$ cat src/rtl/fetch_unit_pkg.sv
// Shared definitions for the instruction fetch stage.
//   fetch_state_t : fetch FSM state encoding (BOOT, RUN, FAULT)
//   INSTR_W       : instruction / address datapath width
//   PC_INC        : sequential PC step in bytes
package fetch_unit_pkg;

  typedef enum logic [1:0] {
    BOOT  = 2'd0,
    RUN   = 2'd1,
    FAULT = 2'd2
  } fetch_state_t;

  localparam int unsigned INSTR_W = 32;
  localparam logic [INSTR_W-1:0] PC_INC = 32'd4;

endpackage

$ cat src/rtl/fetch_if_id_reg.sv
// IF/ID holding register with valid flag.
//   clk, rst_n          : clock, asynchronous active-low reset
//   load                : capture in_data/in_pc and set valid (wins over flush)
//   flush               : clear valid without touching data/pc
//   in_data, in_pc      : fetched word and its byte address
//   out_valid, out_data, out_pc : held instruction presented to decode
module fetch_if_id_reg
  import fetch_unit_pkg::*;
(
  input  logic               clk,
  input  logic               rst_n,
  input  logic               load,
  input  logic               flush,
  input  logic [INSTR_W-1:0] in_data,
  input  logic [INSTR_W-1:0] in_pc,
  output logic               out_valid,
  output logic [INSTR_W-1:0] out_data,
  output logic [INSTR_W-1:0] out_pc
);

  always_ff @(posedge clk or negedge rst_n) begin
    if (!rst_n) begin
      out_valid <= 1'b0;
      out_data  <= '0;
      out_pc    <= '0;
    end else if (load) begin
      out_valid <= 1'b1;
      out_data  <= in_data;
      out_pc    <= in_pc;
    end else if (flush) begin
      out_valid <= 1'b0;
    end
  end

endmodule

$ cat src/rtl/fetch_unit.sv
// Instruction fetch stage: PC register, fetch FSM and IF/ID register.
//   RESET_PC, IMEM_BYTES : first fetch address, instruction memory size
//   clk, rst_n           : clock, asynchronous active-low reset
//   pc_out / imem_data   : instruction memory address / combinational read data
//   stall                : hold fetch (no new capture)
//   redirect_valid/_pc   : taken branch/jump target, flushes the held word
//   out_valid/out_ready  : valid/ready handshake toward decode
//   instr_out, instr_pc  : held instruction and its byte address
//   fault                : sticky misaligned/out-of-range fetch fault
//   retire_count         : number of instructions accepted by decode
module fetch_unit
  import fetch_unit_pkg::*;
#(
  parameter logic [31:0]  RESET_PC   = 32'h0000_0000,
  parameter int unsigned  IMEM_BYTES = 1024
) (
  input  logic               clk,
  input  logic               rst_n,
  output logic [INSTR_W-1:0] pc_out,
  input  logic [INSTR_W-1:0] imem_data,
  input  logic               stall,
  input  logic               redirect_valid,
  input  logic [INSTR_W-1:0] redirect_pc,
  output logic               out_valid,
  input  logic               out_ready,
  output logic [INSTR_W-1:0] instr_out,
  output logic [INSTR_W-1:0] instr_pc,
  output logic               fault,
  output logic [31:0]        retire_count
);

  fetch_state_t       state_q, state_d;
  logic [INSTR_W-1:0] pc_q, pc_d;
  logic               load, flush;
  logic               pc_legal, slot_free, handshake;

  assign pc_out    = pc_q;
  assign pc_legal  = (pc_q[1:0] == 2'b00) && (pc_q < INSTR_W'(IMEM_BYTES));
  assign handshake = out_valid && out_ready;
  assign slot_free = !out_valid || out_ready;
  assign fault     = (state_q == FAULT);

  // State register
  always_ff @(posedge clk or negedge rst_n) begin
    if (!rst_n) state_q <= BOOT;
    else        state_q <= state_d;
  end

  // Next-state logic; a redirect rescues an illegal PC before it can fault
  always_comb begin
    state_d = state_q;
    unique case (state_q)
      BOOT:    state_d = RUN;
      RUN:     if (!redirect_valid && !pc_legal) state_d = FAULT;
      FAULT:   state_d = FAULT;
      default: state_d = BOOT;
    endcase
  end

  // Output logic: IF/ID control and next PC
  always_comb begin
    load  = 1'b0;
    flush = 1'b0;
    pc_d  = pc_q;
    if (state_q == RUN) begin
      if (redirect_valid) begin
        flush = 1'b1;
        pc_d  = redirect_pc;
      end else if (!pc_legal) begin
        // entering FAULT drops the held word even if decode never took it
        flush = 1'b1;
      end else if (slot_free) begin
        if (!stall) begin
          load = 1'b1;
          pc_d = pc_q + PC_INC;
        end else begin
          // held word (if any) was accepted this cycle; nothing replaces it
          flush = 1'b1;
        end
      end
    end
  end

  always_ff @(posedge clk or negedge rst_n) begin
    if (!rst_n) pc_q <= RESET_PC;
    else        pc_q <= pc_d;
  end

  // Counts every handshake, including one coinciding with a redirect
  always_ff @(posedge clk or negedge rst_n) begin
    if (!rst_n)         retire_count <= '0;
    else if (handshake) retire_count <= retire_count + 32'd1;
  end

  fetch_if_id_reg u_if_id (
    .clk       (clk),
    .rst_n     (rst_n),
    .load      (load),
    .flush     (flush),
    .in_data   (imem_data),
    .in_pc     (pc_q),
    .out_valid (out_valid),
    .out_data  (instr_out),
    .out_pc    (instr_pc)
  );

endmodule

$ cat config.mk
export PLATFORM = ihp-sg13g2
export DESIGN_NAME = fetch_unit
export DESIGN_NICKNAME = d
export VERILOG_FILES = /design/src/rtl/fetch_unit_pkg.sv /design/src/rtl/fetch_if_id_reg.sv /design/src/rtl/fetch_unit.sv
export SDC_FILE = /design/constraint.sdc
export NUM_CORES = 1
export LEC_CHECK = 0
export BUFFER_PORTS_ARGS = -buffer_cell sg13g2_buf_2
export CORE_MARGIN = 24
export CORE_UTILIZATION = 46
export DETAILED_ROUTE_END_ITERATION = 10
export PLACE_DENSITY = 0.76
export SYNTH_ARGS = -nofsm -noshare
export SYNTH_HDL_FRONTEND = slang
export SYNTH_SLANG_ARGS = --single-unit
$ cat constraint.sdc
create_clock -name clk -period 1.4 [get_ports clk]
set_input_delay 0.07 -clock clk [delete_from_list [all_inputs] [get_ports clk]]
set_output_delay 0.07 -clock clk [all_outputs]
set_load 0.01 [all_outputs]
$ cat ihp-sg13g2_excerpts/config.mk
# Some lines of ihp-sg13g2/config.mk
# The design's config.mk overrides what is set with ?=.
export DONT_USE_CELLS += \
sg13g2_lgcp_1 \
sg13g2_sighold \
sg13g2_slgcp_1 \
sg13g2_dfrbp_2
export IO_PLACER_V ?= Metal2
export IO_PLACER_H ?= Metal3
export MIN_ROUTING_LAYER    ?= Metal2
export MAX_ROUTING_LAYER    ?= Metal5
$ cat ihp-sg13g2_excerpts/tech.lef
# Some lines of ihp-sg13g2/lef/sg13g2_tech.lef
LAYER Metal2
  TYPE ROUTING ;
  DIRECTION VERTICAL ;
  PITCH 0.48 ;
  WIDTH 0.20 ;
END Metal2
LAYER Metal3
  TYPE ROUTING ;
  DIRECTION HORIZONTAL ;
  PITCH 0.42 ;
  WIDTH 0.20 ;
END Metal3
LAYER Metal4
  TYPE ROUTING ;
  DIRECTION VERTICAL ;
  PITCH 0.48 ;
  WIDTH 0.20 ;
END Metal4
LAYER Metal5
  TYPE ROUTING ;
  DIRECTION HORIZONTAL ;
  PITCH 0.42 ;
  WIDTH 0.20 ;
END Metal5
# Some lines of ihp-sg13g2/lef/sg13g2_stdcell.lef
SITE CoreSite
  CLASS CORE ;
  SIZE 0.48 BY 3.78 ;
END CoreSite
$ cat ihp-sg13g2_excerpts/setRC.tcl
# Some lines of ihp-sg13g2/setRC.tcl
# Resistance in kohm and capacitance in pF, per um of wire. Final timing uses extracted values instead.
set_layer_rc -layer Metal2 -resistance 2.53519E-03 -capacitance 1.69121E-04
set_layer_rc -layer Metal3 -resistance 1.54329E-03 -capacitance 1.82832E-04
set_layer_rc -layer Metal4 -resistance 6.31424E-04 -capacitance 1.66454E-04
set_layer_rc -layer Metal5 -resistance 6.84051E-04 -capacitance 8.57431E-05
set_wire_rc -signal -resistance 2.07259E-03 -capacitance 1.73072E-04
set_wire_rc -clock -resistance 2.48603E-03 -capacitance 1.44812E-04
$ cat ihp-sg13g2_excerpts/cells.lib
/* Parts of the Liberty data used for synthesis and timing (excerpt, values as in the source).
   Cells: for some kinds of gate, the type with the most instances after synthesis. Some cells of
   the worst setup path after synthesis are included. Some of that path's arcs have their delay
   table, with only the index points near the path's slews and loads. Where several tables fit an
   arc's edges, the slowest sets its delay; tables that set no delay on this path are left out.
   Other cells, attributes and tables are omitted. */
/* ihp-sg13g2/lib/sg13g2_stdcell_typ_1p20V_25C.lib */
library (sg13g2_stdcell_typ_1p20V_25C) {
  delay_model : table_lookup;
  capacitive_load_unit (1,pf);
  leakage_power_unit : "1pW";
  time_unit : "1ns";
  voltage_unit : "1V";
  nom_temperature : 25;
  nom_voltage : 1.2;
  operating_conditions (sg13g2_stdcell_typ_1p20V_25C) {
    process : 1;
    temperature : 25;
    voltage : 1.2;
  }
  lu_table_template (TIMING_DELAY_7x7ds1) {
    variable_1 : input_net_transition;
    variable_2 : total_output_net_capacitance;
  }
  cell (sg13g2_buf_4) {
    area : 14.5152;
    pin (X) {
      direction : "output";
      function : "A";
      timing () {
        related_pin : "A";
        timing_sense : positive_unate;
        timing_type : combinational;
        cell_fall (TIMING_DELAY_7x7ds1) {
          index_1 ("0.0186, 0.0966, 0.174, 0.3294");
          index_2 ("0.001, 0.0936");
          values ( \
            "0.0624446, 0.126646", \
            "0.0998451, 0.165055", \
            "0.124525, 0.191821", \
            "0.159644, 0.231784" \
          );
        }
      }
    }
    pin (A) {
      direction : "input";
      capacitance : 0.00370215;
      rise_capacitance : 0.0038592;
      fall_capacitance : 0.00354511;
    }
  }
  cell (sg13g2_dfrbpq_1) {
    area : 48.9888;
    cell_leakage_power : 510.516;
    pin (Q) {
      direction : "output";
      function : "IQ";
      timing () {
        related_pin : "CLK";
        timing_sense : non_unate;
        timing_type : rising_edge;
        cell_rise (TIMING_DELAY_7x7ds1) {
          index_1 ("0.0186, 0.0966");
          index_2 ("0.0234, 0.039");
          values ( \
            "0.221556, 0.264872", \
            "0.259702, 0.303134" \
          );
        }
      }
    }
    pin (CLK) {
      direction : "input";
      capacitance : 0.00276968;
      rise_capacitance : 0.00296935;
      fall_capacitance : 0.00253673;
    }
    pin (D) {
      direction : "input";
      capacitance : 0.00141962;
      rise_capacitance : 0.00140953;
      fall_capacitance : 0.00142972;
    }
    pin (RESET_B) {
      direction : "input";
      capacitance : 0.00508666;
      rise_capacitance : 0.00509659;
      fall_capacitance : 0.00507838;
    }
    ff (IQ,IQN) {
      clear : "RESET_B'";
      clocked_on : "CLK";
      next_state : "D";
    }
  }
  cell (sg13g2_inv_1) {
    area : 5.4432;
    cell_leakage_power : 63.0032;
    pin (Y) {
      direction : "output";
      function : "!(A)";
    }
    pin (A) {
      direction : "input";
      capacitance : 0.00286745;
      rise_capacitance : 0.0029192;
      fall_capacitance : 0.00281571;
    }
  }
  cell (sg13g2_mux2_1) {
    area : 18.144;
    cell_leakage_power : 246.339;
    pin (X) {
      direction : "output";
      function : "(!S*A0)+(S*A1)";
    }
    pin (A0) {
      direction : "input";
      capacitance : 0.00278055;
      rise_capacitance : 0.00282301;
      fall_capacitance : 0.00273808;
    }
    pin (A1) {
      direction : "input";
      capacitance : 0.00288461;
      rise_capacitance : 0.0029269;
      fall_capacitance : 0.00284232;
    }
    pin (S) {
      direction : "input";
      capacitance : 0.00505031;
      rise_capacitance : 0.00509659;
      fall_capacitance : 0.00500403;
    }
  }
  cell (sg13g2_nand4_1) {
    area : 10.8864;
    pin (Y) {
      direction : "output";
      function : "!(A*B*C*D)";
      timing () {
        related_pin : "B";
        timing_sense : negative_unate;
        timing_type : combinational;
        cell_fall (TIMING_DELAY_7x7ds1) {
          index_1 ("0.174, 0.3294");
          index_2 ("0.001, 0.0234");
          values ( \
            "0.115536, 0.311595", \
            "0.142168, 0.366828" \
          );
        }
      }
    }
    pin (A) {
      direction : "input";
      capacitance : 0.00287103;
      rise_capacitance : 0.00290247;
      fall_capacitance : 0.00283958;
    }
    pin (B) {
      direction : "input";
      capacitance : 0.00301034;
      rise_capacitance : 0.00310698;
      fall_capacitance : 0.00291369;
    }
    pin (C) {
      direction : "input";
      capacitance : 0.00302907;
      rise_capacitance : 0.00313842;
      fall_capacitance : 0.00291972;
    }
    pin (D) {
      direction : "input";
      capacitance : 0.00299934;
      rise_capacitance : 0.00312127;
      fall_capacitance : 0.00287742;
    }
  }
  cell (sg13g2_nor2b_1) {
    area : 9.072;
    cell_leakage_power : 130.258;
    pin (Y) {
      direction : "output";
      function : "!(A+!B_N)";
    }
    pin (A) {
      direction : "input";
      capacitance : 0.00292348;
      rise_capacitance : 0.00299738;
      fall_capacitance : 0.00284958;
    }
    pin (B_N) {
      direction : "input";
      capacitance : 0.00226593;
      rise_capacitance : 0.00229613;
      fall_capacitance : 0.00223574;
    }
  }
  cell (sg13g2_nor4_2) {
    area : 21.7728;
    pin (Y) {
      direction : "output";
      function : "!(A+B+C+D)";
      timing () {
        related_pin : "C";
        timing_sense : negative_unate;
        timing_type : combinational;
        cell_rise (TIMING_DELAY_7x7ds1) {
          index_1 ("0.0186, 0.0966, 0.174");
          index_2 ("0.001, 0.0468, 0.078");
          values ( \
            "0.0914896, 0.366506, 0.550948", \
            "0.115165, 0.392629, 0.577629", \
            "0.13108, 0.416917, 0.602156" \
          );
        }
      }
    }
    pin (A) {
      direction : "input";
      capacitance : 0.00575888;
      rise_capacitance : 0.00569235;
      fall_capacitance : 0.0058254;
    }
    pin (B) {
      direction : "input";
      capacitance : 0.00571716;
      rise_capacitance : 0.00569981;
      fall_capacitance : 0.0057345;
    }
    pin (C) {
      direction : "input";
      capacitance : 0.00567206;
      rise_capacitance : 0.00570015;
      fall_capacitance : 0.00564397;
    }
    pin (D) {
      direction : "input";
      capacitance : 0.00553397;
      rise_capacitance : 0.00571868;
      fall_capacitance : 0.00534926;
    }
  }
  cell (sg13g2_xor2_1) {
    area : 14.5152;
    pin (X) {
      direction : "output";
      function : "(A^B)";
      timing () {
        related_pin : "B";
        timing_sense : positive_unate;
        timing_type : combinational;
        when : "!A";
        cell_rise (TIMING_DELAY_7x7ds1) {
          index_1 ("0.0966, 0.174");
          index_2 ("0.001, 0.0234");
          values ( \
            "0.106176, 0.236836", \
            "0.127468, 0.258204" \
          );
        }
      }
    }
    pin (A) {
      direction : "input";
      capacitance : 0.00574527;
      rise_capacitance : 0.00581365;
      fall_capacitance : 0.00567688;
    }
    pin (B) {
      direction : "input";
      capacitance : 0.00513561;
      rise_capacitance : 0.00521677;
      fall_capacitance : 0.00505445;
    }
  }
}
Word-level counts from Yosys, hierarchy flattened:

Index checks and enable logic that the tools add are counted.

* add/sub/neg operators: 2
* multiply operators: 0
* div/mod/pow operators: 0
* $lt $le $gt $ge: 1
* equal/unequal tests: 4
* shift-type cells: 0
* mux-type cells: 18
* bitwise operators: 0
* reductions and logical operators: 13

Operators by type and width (number)
* $mux 32: 4
* $add 32x1->32 const B: 1
* $add 32x3->32 const B: 1
* $lt 32x11->1 const B: 1
* $mux 1: 12
* $pmux 2 s3: 1
* $reduce_bool 2->1: 3
* $logic_not 2->1: 2
* $reduce_and 4->1: 1
* $logic_and 1x1->1: 3
* $logic_not 1->1: 3
* $eq 2x1->1 const B: 1
* $eq 2x2->1 const B: 1
* $mux 2: 1
* $ne 2x1->1 const B: 1
* $ne 2x2->1 const B: 1
* $logic_or 1x1->1: 1

* bits in registers: 131
* bits in latches: 0
* RAM bits: 0
* memory bits (read-only): 0
* input port bits: 69
* output and inout bits: 130
* memories: 0

Longest topological paths before layout:

* depth after elaboration: 8
* mapped depth: 9
* depth with buffers taken out: 5

By module:

Synthesis repeated with hierarchy kept, for this count alone.

* cells, all modules: 435
* area total of the unflattened synthesis: 10401.5 sq um

Modules (own cells, without submodules)
* fetch_unit: times used 1, cells each 297, area an instance 5733.0 sq um, seq. area each 3233.3 sq um
* fetch_if_id_reg: times used 1, cells each 138, area an instance 4668.5 sq um, seq. area each 3184.3 sq um

Worst setup path before layout:

No wires, ideal clock.

* path type: register to register
* start: register u_if_id.out_valid
* end: register retire_count[31]
* library setup time: 0.124 ns
* arrival: 1.267 ns
* data required time: 1.276 ns
* path slack: 0.009 ns
* stages on the path, launching flop included: 8
* buffers on the path: 2
* clock period less this slack: 1.391 ns
* cells stage by stage: dfrbpq_1 nand4_1 buf_4 nor4_2 nand4_1 buf_4 nor4_2 xor2_1

* cells in the longest elaborated chain, start to end: 1

RTL lines
* from (decl): line fetch_if_id_reg.sv:16 `output logic out_valid,`
* from (signal assigned): line fetch_if_id_reg.sv:23 `out_valid <= 1'b0;`
* from (signal assigned): line fetch_if_id_reg.sv:27 `out_valid <= 1'b1;`
* from (signal assigned): line fetch_if_id_reg.sv:31 `out_valid <= 1'b0;`
* $logic_and 1x1->1: line fetch_unit.sv:39 `assign handshake = out_valid && out_ready;`
* to (signal assigned): line fetch_unit.sv:92 `else if (handshake) retire_count <= retire_count + 32'd1;`
* to (decl): line fetch_unit.sv:29 `output logic [31:0] retire_count`

No other way between the ends.
A chain may end at the register's enable or synchronous reset.

Worst setup path after layout:

* start: register retire_count[0]
* end: register retire_count[17]

* cells in the longest elaborated chain, start to end: 1

RTL lines (line)
* $add 32x1->32: fetch_unit.sv:92

No other way between the ends.

The excerpt's cells in the synthesized netlist:

Instances and area
* dfrbpq_1: number 131, total area 6417.5 sq um
* mux2_1: number 55, total area 997.9 sq um
* nor2b_1: number 26, total area 235.9 sq um
* inv_1: number 25, total area 136.1 sq um
* nand4_1: number 16, total area 174.2 sq um
* xor2_1: number 9, total area 130.6 sq um
* buf_4: number 4, total area 58.1 sq um
* nor4_2: number 3, total area 65.3 sq um
* other types (21): number 166, total area 1743.1 sq um
* all cells: number 435, total area 9958.7 sq um

Worst setup path after synthesis, arc by arc:

No wires, ideal clock.

* path type: register to register
* launch clock arrival: 0.0000 ns

Arcs
* dfrbpq_1: timing arc CLK to Q, transitions rise to rise, input transition 0.0000 ns, fanout 6, output load 0.0254 pF, arc delay 0.2180 ns, arrival at the output 0.2180 ns
* nand4_1: timing arc C to Y, transitions rise to fall, input transition 0.1112 ns, fanout 1, output load 0.0036 pF, arc delay 0.1291 ns, arrival at the output 0.3471 ns
* buf_4: timing arc A to X, transitions fall to fall, input transition 0.0878 ns, fanout 5, output load 0.0225 pF, arc delay 0.1108 ns, arrival at the output 0.4579 ns
* nor4_2: timing arc B to Y, transitions fall to rise, input transition 0.0342 ns, fanout 9, output load 0.0297 pF, arc delay 0.2838 ns, arrival at the output 0.7417 ns
* nand4_1: timing arc B to Y, transitions rise to fall, input transition 0.3125 ns, fanout 1, output load 0.0036 pF, arc delay 0.1644 ns, arrival at the output 0.9061 ns
* buf_4: timing arc A to X, transitions fall to fall, input transition 0.1144 ns, fanout 7, output load 0.0253 pF, arc delay 0.1228 ns, arrival at the output 1.0289 ns
* nor4_2: timing arc C to Y, transitions fall to rise, input transition 0.0372 ns, fanout 1, output load 0.0052 pF, arc delay 0.1225 ns, arrival at the output 1.1514 ns
* xor2_1: timing arc B to X, transitions rise to rise, input transition 0.1231 ns, fanout 1, output load 0.0014 pF, arc delay 0.1158 ns, arrival at the output 1.2673 ns

* arrival: 1.2673 ns
* data required time: 1.2765 ns
* path slack: 0.0092 ns

==> impl_metrics.tcl <==
set metrics [dict create \
    syn_avg_cell_area_um2 22.9 \
    post-dp-hpwl_mm 18.8 \
    drv_cap 0 \
    root_buffer "buf_8" \
    fanout_violations 1 \
    setup_violations 0 \
    yosys_warnings 1 \
    vias 4617 \
    clk_pin_slew_ns 0.02 \
    crit_slowest_cell "dfrbpq_1" \
    hold_violations 0 \
    seq_area_um2 6420 \
    end_kind "flip-flop" \
    port_buffers 198 \
    drc 0 \
    cts_tree "done" \
    die_width_um 195 \
    synth_top_area_share_pct 64.4 \
    drive_gt1_share_pct 33.1 \
    routed_wl_mm 25.8 \
    hp-class "input port to asynchronous set/reset pin" \
    dr.pass1.iters 4 \
    cts_buffers 49 \
    ys_seq_area_share_pct 64.4 \
    crit_path_cell_trace "nand4_1 > buf_2 > buf_1 > nor4_2 > buf_1 > nand4_1 > xnor2_1" \
    p_leak_nw 530 \
    start_kind "flip-flop" \
    drt_iter0_markers 305 \
    stdcell_count 822 \
    grt.total_usage_pct 8.94 \
    worst_path_largest_cell_delay_ns 0.21 \
    multi_input_area_um2 3210 \
    slew_viol_final 0 \
    fin_nets 890 \
    final_antenna_net_count 0 \
    synth_nets 504 \
    clock_sinks 131 \
    place_area_um2 12200 \
    tap_cells 0 \
    vdd_ir_drop_max_v 0.00888 \
    cp.required_ns 1.64 \
    diodes 0 \
    worstMarginPinSlew_ns 0.267 \
    crit_family "simple AND/OR/NAND/NOR gates" \
    layout_min_cycle_time_ns 1.31 \
    place_congestion 0.602 \
    ios 199 \
    fin_hold_ws_ns 0.0960 \
    n_fill_cell 885 \
    synth_top_cells_by_count "131 x dfrbpq_1, 55 x mux2_1, 26 x nor2b_1" \
    syn2layout_area_growth_pct 50.0 \
    path_max_fanout 4 \
    powerDensity_nw_per_um2 831 \
    max_freq_ghz 0.763 \
    ys_ff_latch 131 \
    synthDistinctLibCells 29 \
    period_share_pct 93.6 \
    grt_max_degree 17 \
    design_area_um2 14900 \
    syn_area_um2 9960 \
    grt_pass1_wl_mm 38.6 \
    status "complete, but fails checks" \
    worstPathArrival_ns 1.55 \
    worst_clock_skew_ns 0.0132 \
    clockBufferDepth 3 \
    gr-total-overflow 0 \
    yosysTopAreaCell "dfrbpq_1" \
    ys.flop_type "dfrbpq_1" \
    synth.most_common_cell "dfrbpq_1" \
    die_area_um2 38100 \
    grt_pass1_vias 5001 \
    initial_core_util_pct 47.2 \
    path_buf_inv 3 \
    syn_inst 435 \
    violations "fanout limit" \
    rows 38 \
    core_region_area_um2 21100 \
    slew_headroom_pct 89.4 \
    clkLatencyLatePin_ns 0.37 \
    die_y_um 195 \
    htree_levels 5 \
    worst-setup-path-type "flip-flop to flip-flop" \
    dp.cells 698 \
    vias_per_cell 5.62 \
    synth.area.top_cells "dfrbpq_1 64%, mux2_1 10%, xnor2_1 3.4%" \
    post_drt_wl_per_cell_um 31.3 \
    antenna_found_initial 0 \
]
-- flip-flops by register name, summed over array words and instances (netlist names) --
register,cells
u_if_id.out_pc,32
pc_out,32
retire_count,32
u_if_id.out_valid,1
u_if_id.out_data,32
state_q,2
-- cell type report --
type,count,share of cell area (%)
clock buffer,49,10.1
timing repair buffer,356,24.5
multi-input combinational,258,21.5
clock inverter,3,0.109
inverter,25,0.911
sequential,131,43.0
-- per-stage QoR --
stage | power, mW | util [%] | TNS (ns) | setup slack, ns
after global placement | 7.46 | 57.8 | -0.103 | -0.00780
after CTS | 12.4 | 70.3 | 0 | 0.000223
final | 12.4 | 70.8 | 0 | 0.0898
after floorplan | 6.66 | - | 0 | 0.00922
after detailed placement | 7.53 | 57.8 | -0.862 | -0.0446
after global routing | 12.8 | 70.8 | -0.0866 | -0.0321
-- metal layers --
layer	up-vias	GRT usage (%)	wire, µm
Metal4	0	0	385
Metal3	58	13.3	10700
Metal1	2405	-	-
Metal2	2154	23.6	14600
Metal5	-	0	0
-- cells in the final DEF, fill, tap and decap left out, drive strengths merged, types with 3 or more instances in the layout --
master       netlist  final
nor4              11     11
xnor2             23     23
buf               21    338
nor3               6      6
a22oi             14     14
inv               25     28
dfrbpq           131    131
o21ai             24     24
mux2              55     55
xor2               9      9
nand3             20     20
nor2              10     10
nand4             16     16
dlygate4sd3        0     67
and3               3      3
nand2             15     15
and4               5      5
nand2b            10     10
nor2b             26     26
-- power by group --
| group | internal, mW | total [mW] | switching [mW] |
|---|---|---|---|
| Clock | 3.39 | 4.75 | 1.36 |
| Sequential | 5.68 | 5.95 | 0.267 |
| Combinational | 0.843 | 1.72 | 0.880 |
| Total | 9.91 | 12.4 | 2.51 |
-- kinds of logic (layout without fill, tap and decap cells) --
kind of cell              count (synthesis)  after routing  synth area share [%]
xor gates and xnor gates                 32             32                  4.66
and+or+nand+nor                         130            130                  12.8
muxes                                    55             55                  10.0
DFF                                     131            131                  64.4
AOI/OAI and AO/OA                        41             41                  4.06
buffers and inverters                    46            433                  4.06
-- worst paths after layout --
path	start	slack, ns	end	cells past startpoint
max in group asynchronous	rst_n	0.94	pc_out[3]	3
worst max-delay path	retire_count[0]	0.09	retire_count[17]	7
worst max register to register	retire_count[0]	0.09	retire_count[17]	7
worst min register to register	u_if_id.out_pc[19]	0.27	u_if_id.out_pc[19]	1
min in group clk	imem_data[22]	0.26	u_if_id.out_data[22]	3
worst min-delay path	rst_n	0.1	pc_out[24]	2
-- repair_timing --
action,4_1_cts,5_1_grt
pin swaps,1,9
setup endpoints to repair,47,70
cloned,0,0
hold endpoints to repair,67,0
hold buffers,67,0
setup buffers,1,4
gates resized for setup,2,9
No activity file was read; power rests on OpenSTA's default activity.
